File: config.mk
export PLATFORM = ihp-sg13g2
export DESIGN_NAME = instr_sequencer
export DESIGN_NICKNAME = d
export VERILOG_FILES = /design/src/rtl/instr_sequencer.sv
export SDC_FILE = /design/constraint.sdc
export NUM_CORES = 1
export LEC_CHECK = 0
export ABC_AREA = 1
export BUFFER_PORTS_ARGS = -buffer_cell sg13g2_buf_2
export CAP_MARGIN = 20
export CORE_AREA = 18 18 81 84
export CTS_BUF_LIST = sg13g2_buf_4
export CTS_CLUSTER_SIZE = 7
export DETAILED_ROUTE_END_ITERATION = 8
export DIE_AREA = 0 0 99 102
export PLACE_DENSITY_LB_ADDON = 0.2
export SLEW_MARGIN = 20
export SYNTH_ARGS = -nofsm -noshare
export SYNTH_HDL_FRONTEND = slang
export SYNTH_SLANG_ARGS = --single-unit
File: constraint.sdc
create_clock -name clk -period 0.8 [get_ports clk]
set_input_delay 0.04 -clock clk [delete_from_list [all_inputs] [get_ports clk]]
set_output_delay 0.04 -clock clk [all_outputs]
set_load 0.03 [all_outputs]
File: src/rtl/instr_sequencer.sv
// instr_sequencer: owns the instruction register, flag register and T-state
// counter, and packs them into the 9-bit instin word for the control unit.
// Every output is a direct register field; no input reaches an output
// combinationally.
module instr_sequencer #(
    parameter int STEPS = 6
) (
    input  logic       clk,
    input  logic       reset,
    input  logic       pmode,
    input  logic [7:0] bus_in,
    input  logic       ir_load,
    input  logic       cf_in,
    input  logic       zf_in,
    input  logic       flag_load,
    input  logic       step_rst,
    input  logic       hlt,
    output logic [8:0] instin,
    output logic [3:0] ir_operand,
    output logic [2:0] step,
    output logic       halted
);

    // Run/halt state. The state is visible to checkers through the halted output.
    typedef enum logic {
        ST_RUN  = 1'b0,
        ST_HALT = 1'b1
    } state_t;

    localparam logic [2:0] LAST_STEP = 3'(STEPS - 1);

    state_t     state_q, state_d;
    logic [7:0] ir_q, ir_d;
    logic       cf_q, cf_d;
    logic       zf_q, zf_d;
    logic [2:0] step_q, step_d;

    // Next-state logic. Priority from highest to lowest:
    // pmode, halted, then (hlt, step_rst, advance).
    // The IR and flag loads act independently of the step update.
    always_comb begin
        state_d = state_q;
        ir_d    = ir_q;
        cf_d    = cf_q;
        zf_d    = zf_q;
        step_d  = step_q;

        if (pmode) begin
            // Programming mode parks the machine at step 0 with a cleared
            // opcode. The flags hold, and all loads are ignored.
            state_d = ST_RUN;
            step_d  = 3'd0;
            ir_d    = 8'd0;
        end else if (state_q == ST_RUN) begin
            if (ir_load) begin
                ir_d = bus_in;
            end
            if (flag_load) begin
                cf_d = cf_in;
                zf_d = zf_in;
            end
            if (hlt) begin
                // Halt takes priority over step_rst. The step holds.
                state_d = ST_HALT;
            end else if (step_rst) begin
                step_d = 3'd0;
            end else if (step_q == LAST_STEP) begin
                step_d = 3'd0;
            end else begin
                step_d = step_q + 3'd1;
            end
        end
        // In ST_HALT with no pmode, every register holds.
    end

    // State register with synchronous active-high reset.
    always_ff @(posedge clk) begin
        if (reset) begin
            state_q <= ST_RUN;
            ir_q    <= 8'd0;
            cf_q    <= 1'b0;
            zf_q    <= 1'b0;
            step_q  <= 3'd0;
        end else begin
            state_q <= state_d;
            ir_q    <= ir_d;
            cf_q    <= cf_d;
            zf_q    <= zf_d;
            step_q  <= step_d;
        end
    end

    // Outputs are taken straight from the register fields.
    always_comb begin
        instin     = {ir_q[7:4], cf_q, zf_q, step_q};
        ir_operand = ir_q[3:0];
        step       = step_q;
        halted     = (state_q == ST_HALT);
    end

endmodule
==> results.cfg, run 1 <==
[status]
outcome = complete, no violations

[detailed_routing]
wl_mm = 2.38
routedWlPerCell_um = 19.2
via_per_inst = 4.53
route.antenna.remaining_nets = 0
drt_first_iter_violations = 30
drc = 0
vias = 562
dr.pass1.iters = 2

[clock_tree]
cts_hold_buffers = 0
clk_pin_slew_worst_paths_ps = 50
htreeDepth = 1
insertion_delay_ps = 170
cts_sinks = 14
cts_tree = built
cts_root_buffer = buf_4
numCtsBuffers = 3
cts_buffer_depth = 2

[synthesis]
synthMuxAreaShare_pct = 0
synthTopCellsByCount = nor2_1 (23), dfrbpq_1 (14), nand2_1 (8), o21ai_1 (8), nor2_2 (6)
synth-simple-area-share_pct = 28.6
synth_comb_area_leader = simple AND/OR/NAND/NOR gates
syn-instance-count = 80
syn-cell-area_um2 = 1240
yosysSeqAreaShare_pct = 55.2
synth_compound_area_share_pct = 6.57
ys_types = 17
ys_top_cells_by_area = dfrbpq_1 (55%), nor2_1 (13%), o21ai_1 (5.8%)
synth_flop_cell = dfrbpq_1
synthMostInstantiatedCell = nor2_1
yosysTopAreaCellShare_pct = 55.2
syn-mean-instance-area_um2 = 15.5
yosys.area_share.xor_xnor_pct = 0
yosys_warnings = 1
synth_largest_area_cell = dfrbpq_1
ys_ff_latch = 14

[worst_setup_path]
rr_worst_depth = 5
cp_data_arrival_time_ps = 760
ff2ff_setup_slack_ps = 90
crit_path_start_kind = flop
r2r_start = halted$_SDFF_PP0_
crit_required_ps = 860
startpoint = halted$_SDFF_PP0_
cp_max_fo = 4
endpoint_kind = flop
reg2reg_to = step[2]$_SDFFE_PP0P_
path_class = flop to flop

[power]
leakage_nw = 152
irDropWorstVdd_uv = 2960
powerDensity_nw_per_um2 = 863
switching_power_w = 0.000239
intPower_w = 0.00118
power.share.combinational_pct = 10.8
seqPwrFrac_pct = 69.6
sw_frac_of_total_pct = 16.9
p_total_w = 0.00142
pwr-share-clk_pct = 19.5

[sta]
drv_fanout = 0
slew_violations = 0
report.final.setup_viol = 0
rsz0062_at_grt = false
whs_ps = 47.3
slew_headroom_pct = 93.4
fmax_mhz = 1410
period_needed_ps = 707
tightestPinTransition_ps = 166
fin_crit_sh_pct = 88.4
clock_skew_ps = 0.710
hold_viol = 0
fin_tns_setup_ps = 0

[die]
start_util_pct = 31.0
ios = 34
fp.dieH_um = 102
fp.dieW_um = 99
fp.coreArea_um2 = 4010
nWellTaps = 0
dieArea_um2 = 10100
core.rowCount = 17

[finish]
syn_to_final_growth_pct = 32.3
drive_gt1_share_pct = 38.7
antenna_cells = 0
final_nets = 143

[hold_path]
worstHoldPathType = input port to flop
hold_start = bus_in[5]
hold_end = ir_q[5]$_SDFFE_PP0P_
hold_depth = 3

[placement]
hpwlAfterDp_mm = 2.02
io_buffers = 33
place_congestion = 0.497

[grt]
grt_overflow_total = 0
antenna_found_initial = 0
grt_pass1_wl_mm = 3.79
grt_max_degree = 9
grt_usage_pct = 3.38
grt_pass1_vias = 611

[job]
max_cap_violations = 0
[stage by stage]
step           instances  worst slack [ps]  cell area, µm²  util (%)
3_5_place_dp         121              51.1            1590      39.7
4_1_cts              124              32.9            1640      40.8
2_1_floorplan         93              74.8            1340         -
3_3_place_gp         121              79.7            1590      39.7
5_1_grt              124              20.4            1640      41.0
6_report             124              93.1            1640      41.0
[registers in the layout, indices dropped and copies added, names as in the netlist]
name	cells
cf_q	1
halted	1
ir_q	8
step	3
zf_q	1
[cells in the final DEF, fill, tap and decap left out]
cell type / synthesis / final
a21oi_1: 1 / 1
buf_1: 5 / 1
buf_2: 0 / 33
buf_4: 1 / 3
buf_8: 1 / 1
dfrbpq_1: 14 / 14
inv_1: 5 / 5
inv_4: 1 / 1
nand2_1: 8 / 7
nand2_2: 0 / 1
nand2b_1: 2 / 2
nand3_1: 1 / 1
nor2_1: 23 / 23
nor2_2: 6 / 6
nor2b_2: 1 / 2
nor3_2: 1 / 1
o21ai_1: 8 / 8
tiehi: 1 / 14
[power by group through the flow]
stage          clock, W  sequential [W]  combinational, W
2_1_floorplan         0         0.00102         0.0000769
3_3_place_gp          0         0.00100          0.000152
3_5_place_dp          0         0.00100          0.000153
4_1_cts        0.000288        0.000987          0.000154
5_1_grt        0.000310        0.000988          0.000170
6_report       0.000277        0.000988          0.000154
[area by class of cell]
cell class	instances	area (µm²)
clock buffers	3	43.5
multi-input cells	52	445
tie cells	14	102
inverters	6	38.1
repair buffers	35	330
fillers	274	2370
flip-flops and latches	14	686
[cells by family (layout without fill, tap and decap cells)]
| group | count (synthesis) | count (layout) |
|---|---|---|
| buffers and inverters | 13 | 44 |
| other | 1 | 14 |
| AOI/OAI and AO/OA | 9 | 9 |
| DFF | 14 | 14 |
| and+or+nand+nor | 43 | 43 |
[worst max-delay path by stage]
stage / cells after the start / end
2_1_floorplan: 5 / step[2]$_SDFFE_PP0P_
3_3_place_gp: 5 / ir_q[0]$_SDFFE_PP0P_
3_5_place_dp: 5 / ir_q[6]$_SDFFE_PP0P_
4_1_cts: 5 / ir_q[6]$_SDFFE_PP0P_
5_1_grt: 5 / step[2]$_SDFFE_PP0P_
6_report: 5 / step[2]$_SDFFE_PP0P_
[per-layer routing]
layer	GRT usage, %	wire [µm]	vias to the layer above
Metal1	-	-	328
Metal2	7.80	1240	232
Metal3	5.87	1140	2
Metal4	0	9	0
Metal5	0	0	-
[timing repair]
action                     CTS  global route
resized for setup            0             2
setup endpoints to repair    0             6
setup buffers                0             0
[worst max-delay path: stages, from the launching register on]
cell and delay [ps]:
dfrbpq_1 220, nor2_2 130, nand2_2 90, nor2_1 70
nor2_1 50, nor2_2 40
Power figures use the tool's default switching activity.
==> run 2: changes to the inputs <==
--- a/config.mk
+++ b/config.mk
@@ -15,2 +15,3 @@
 export DIE_AREA = 0 0 99 102
+export HOLD_SLACK_MARGIN = 0.06
 export PLACE_DENSITY_LB_ADDON = 0.2
==> constraint.sdc (replaced) <==
create_clock -name clk -period 0.8 [get_ports clk]
set_input_delay 0.08 -clock clk [delete_from_list [all_inputs] [get_ports clk]]
set_output_delay 0.08 -clock clk [all_outputs]
set_load 0.03 [all_outputs]
==> results.cfg, run 2 (synthesis gave the netlist of run 1 again) <==
[detailed_routing]
wl_metal4_um = 0
wl_metal3_mm = 1.13
drt_first_iter_violations = 14
dr.pass1.iters = 2
vias = 561
wl_mm = 2.39
drc = 0
via_per_inst = 4.52
routedWlPerCell_um = 19.3
wl_metal2_mm = 1.25
route.antenna.remaining_nets = 0

[worst_setup_path]
crit_required_ps = 860
crit_top_cell = nor2_1
path_class = flop to flop
crit_slowest_cell = dfrbpq_1
crit_path_start_kind = flop
cp_data_arrival_time_ps = 780
endpoint_kind = flop
path_cells = nor2b_1 -> buf_8 -> inv_4 -> nor2_1 -> nor2_1
cp_slowest_stage_delay_ps = 210
cp_max_fo = 8

[clock_tree]
clk_pin_slew_worst_paths_ps = 50
cts_sinks = 14
cts_hold_buffers = 0
cts_setup_buffers = 0
cts_root_buffer = buf_4
insertion_delay_ps = 170
numCtsBuffers = 3
htreeDepth = 1
cts_buffer_depth = 2
ctsResizeCount = 0
cts_tree = built

[power]
switching_power_w = 0.000236
power.share.combinational_pct = 10.8
leakage_nw = 152
sw_frac_of_total_pct = 16.7
powerDensity_nw_per_um2 = 862
irDropWorstVdd_uv = 4590
intPower_w = 0.00118
pwr-share-clk_pct = 19.4
seqPwrFrac_pct = 69.8

[sta]
fin_ws_ps = 82.4
drv_fanout = 0
period_needed_ps = 718
slew_headroom_pct = 94.4
fmax_mhz = 1390
rsz0062_at_grt = false
tightestPinTransition_ps = 140
report.final.setup_viol = 0
clock_skew_ps = 1.86
fin_crit_sh_pct = 89.7
whs_ps = 88.7
hold_viol = 0
slew_violations = 0
fin_tns_setup_ps = 0

[die]
ios = 34
fp.coreArea_um2 = 4010
start_util_pct = 31.0
fp.dieH_um = 102
nWellTaps = 0
core.rowCount = 17
dieArea_um2 = 10100
fp.dieW_um = 99

[grt]
grt_usage_pct = 3.35
grt_overflow_total = 0
grt_pass1_vias = 599
grt_pass1_wl_mm = 3.74
grt_max_degree = 9
antenna_found_initial = 0

[finish]
mostFrequentLayoutCells = buf_2 (34), nor2_1 (23), dfrbpq_1 (14), tiehi (14), o21ai_1 (8)
final_cell_area_um2 = 1640
largest_reg_flops = 8
drive_gt1_share_pct = 38.7
final_nets = 143
final_common_cell = buf_2
syn_to_final_growth_pct = 32.1
antenna_cells = 0
max_flop_register = ir_q
final_cell_count_no_fill = 124

[hold_path]
worstHoldPathType = input port to flop

[placement]
place_area_um2 = 1590
dp_cells = 121
place_congestion = 0.497
pre_cts_ws_ps = 84.6
io_buffers = 33
hpwlAfterDp_mm = 2.02

[job]
max_cap_violations = 0

[status]
outcome = complete, no violations
## run 2: through the flow
| stage | power (W) | utilization [%] |
|---|---|---|
| after CTS | 0.00143 | 40.9 |
| after global placement | 0.00115 | 39.8 |
| after detailed placement | 0.00115 | 39.8 |
| final | 0.00141 | 41.0 |
| after global routing | 0.00147 | 41.0 |
| after floorplan | 0.00110 | - |
## run 2: power groups by stage
stage / clock, W / combinational, W / sequential (W)
3_5_place_dp: 0 / 0.000153 / 0.00100
5_1_grt: 0.000310 / 0.000169 / 0.000989
3_3_place_gp: 0 / 0.000153 / 0.00100
6_report: 0.000274 / 0.000153 / 0.000988
2_1_floorplan: 0 / 0.0000769 / 0.00102
4_1_cts: 0.000288 / 0.000153 / 0.000987
## run 2: worst max-delay path, delay by kind of cell, from the launching register on
family	cells	cell delay (ps)
and+or+nand+nor	3	230
DFF	1	210
buffers and inverters	2	160
## run 2: cell type report
| type | instances | area, µm² |
|---|---|---|
| Multi-Input combinational cell | 52 | 441 |
| Timing Repair Buffer | 35 | 332 |
| Clock buffer | 3 | 43.5 |
| Tie cell | 14 | 102 |
| Fill cell | 271 | 2370 |
| Sequential cell | 14 | 686 |
| Inverter | 6 | 38.1 |
## run 2: worst paths after layout
check                    startpoint              endpoint  slack, ps  cells after the start
setup / recovery  halted$_SDFF_PP0_  ir_q[4]$_SDFFE_PP0P_         80                      5
setup reg to reg  halted$_SDFF_PP0_  ir_q[4]$_SDFFE_PP0P_         80                      5
hold reg to reg   zf_q$_SDFFE_PP0P_     zf_q$_SDFFE_PP0P_        310                      2
hold / removal            bus_in[7]  ir_q[7]$_SDFFE_PP0P_         90                      3
## run 2: metal layers
| layer | part of all wire [%] | global-route usage [%] |
|---|---|---|
| Metal5 | 0 | 0 |
| Metal4 | 0 | 0 |
| Metal3 | 47 | 5.91 |
| Metal2 | 53 | 7.62 |
==> run 3: changes to the inputs <==
Settings changed: ABC_AREA 1 to unset, CAP_MARGIN 20 to unset.
==> results.cfg, run 3 <==
[sta]
whs_ps = 69.2
fin_crit_sh_pct = 89.4
rsz0062_at_grt = false
fin_tns_setup_ps = 0
slew_headroom_pct = 92.5
fmax_mhz = 1400
period_needed_ps = 715
slew_violations = 0
report.final.setup_viol = 0
tightestPinTransition_ps = 188
drv_fanout = 0
clock_skew_ps = 1.86
hold_viol = 0

[clock_tree]
insertion_delay_ps = 170
numCtsBuffers = 3
cts_buffer_depth = 2
cts_tree = built
htreeDepth = 1
cts_root_buffer = buf_4
cts_sinks = 14
clk_pin_slew_worst_paths_ps = 50

[placement]
hpwlAfterDp_mm = 2.01
place_congestion = 0.496
place_area_um2 = 1540
io_buffers = 33

[worst_setup_path]
rr_worst_depth = 3
startpoint = halted$_SDFF_PP0_
path_buf_inv = 2
cp.depth = 2
path_cells = buf_1 -> buf_2
cp_slowest_stage_delay_ps = 220
crit_path_start_kind = flop
cp_max_fo = 6
crit_required_ps = 720
path_class = flop to output port
crit_family = buffers and inverters
r2r_start = halted$_SDFF_PP0_
crit_slowest_cell = dfrbpq_2
cp_data_arrival_time_ps = 630
endpoint_kind = output port

[finish]
seq_area_um2 = 688
final_nets = 136
final_util_pct = 39.9
final_cell_area_um2 = 1600
largest_reg_flops = 8
syn_to_final_growth_pct = 36.4
max_flop_register = ir_q
final_common_cell = buf_2
multi_input_area_um2 = 428
antenna_cells = 0
mostFrequentLayoutCells = buf_2 (34), nand2_1 (17), tiehi (14)
fill_cells = 271
drive_gt1_share_pct = 35.9

[synthesis]
synthTopCellsByCount = nand2_1 (17), dfrbpq_1 (14), a21oi_1 (13)
syn-mean-instance-area_um2 = 16.5
ys_top_cells_by_area = dfrbpq_1 (59%), nand2_1 (11%), a21oi_1 (10%)
synthMostInstantiatedCell = nand2_1
yosysSeqAreaShare_pct = 58.5
synth_flop_cell = dfrbpq_1
yosys_warnings = 1
syn-cell-area_um2 = 1170
ys_ff_latch = 14
synth_largest_area_cell = dfrbpq_1
syn-instance-count = 71
yosysTopAreaCellShare_pct = 58.5
ys_types = 18

[grt]
grt_pass1_wl_mm = 3.80
antenna_found_initial = 0
grt_max_degree = 9
grt_usage_pct = 3.67
grt_overflow_total = 0
grt_pass1_vias = 599

[power]
irDropWorstVdd_uv = 6930
leakage_nw = 154
powerDensity_nw_per_um2 = 865

[hold_path]
worstHoldPathType = input port to flop
hold_depth = 3
hold_start = bus_in[4]

[die]
fp.coreArea_um2 = 4010
ios = 34
fp.dieH_um = 102
dieArea_um2 = 10100
start_util_pct = 29.2
fp.dieW_um = 99
nWellTaps = 0
core.rowCount = 17

[detailed_routing]
drc = 0
drt_first_iter_violations = 22
dr.max_layer_used = Metal3
wl_metal2_mm = 1.37
via_per_inst = 4.84
routedWlPerCell_um = 21.4
vias = 566
route.antenna.remaining_nets = 0
wl_mm = 2.50
dr.pass1.iters = 2
wl_metal3_mm = 1.14
wl_metal4_um = 0

[status]
outcome = complete, no violations

[job]
max_cap_violations = 0
run 3: changes by cell type in the layout (fill, tap and decap cells not counted), sizes merged:
cell,before,now
nand4,0,1
nand2b,2,3
nor2,29,3
a21oi,1,13
inv,6,1
dlygate4sd3,0,1
or2,0,2
o21ai,8,4
nand3,1,3
nand2,8,17
run 3: cell families (layout without fill, tap and decap cells):
kind of cell | after synthesis | after routing | synth area share (%)
AO/OA/AOI/OAI | 17 | 17 | 13.2
flip-flops | 14 | 14 | 58.5
AND/OR/NAND/NOR | 32 | 32 | 23.4
buffers and inverters | 7 | 40 | 4.33
other | 1 | 14 | 0.619
run 3: final cells by class:
class,count,area share (%)
tie cells,14,6.36
repair buffers,36,20.8
clock buffers,3,2.72
flip-flops and latches,14,43.0
inverters,1,0.341
multi-input cells,49,26.8
run 3: repair_timing:
action,4_1_cts,5_1_grt
hold buffers,1,0
hold endpoints to repair,2,0
setup buffers,0,0
resized for setup,0,1
endpoints found under the setup margin,0,1
run 3: per-layer routing:
metal,GRT usage [%],vias up
Metal1,-,323
Metal2,9.26,243
Metal3,5.76,0
Metal4,0,0
Metal5,0,-
run 3: metrics by stage:
step                total power (W)  setup slack, ps  std cells
floorplan                   0.00106             53.2         84
finish                      0.00138             85.1        117
detailed placement          0.00111             98.7        113
global route                0.00144             33.8        117
global placement            0.00111              118        113
CTS                         0.00140             27.7        117
run 3: report_power, final:
part           internal, W  switching (W)  total, W
combinational    0.0000535      0.0000736  0.000127
clock             0.000138       0.000140  0.000279
sequential        0.000969     0.00000846  0.000977
total              0.00116       0.000222   0.00138
run 3: worst reg2reg max path: cells and delay by family, from the launching register on:
kind             cells  stage delay, ps
AO/OA/AOI/OAI        1              80
flip-flops           1             220
AND/OR/NAND/NOR      2             270
run 3: path summary, 6_finish.rpt:
| check | to | slack [ps] |
|---|---|---|
| worst max-delay path | halted | 90 |
| worst min register to register | ir_q[3]$_SDFFE_PP0P_ | 300 |
| worst min-delay path | ir_q[4]$_SDFFE_PP0P_ | 70 |
| worst max register to register | step[2]$_SDFFE_PP0P_ | 120 |
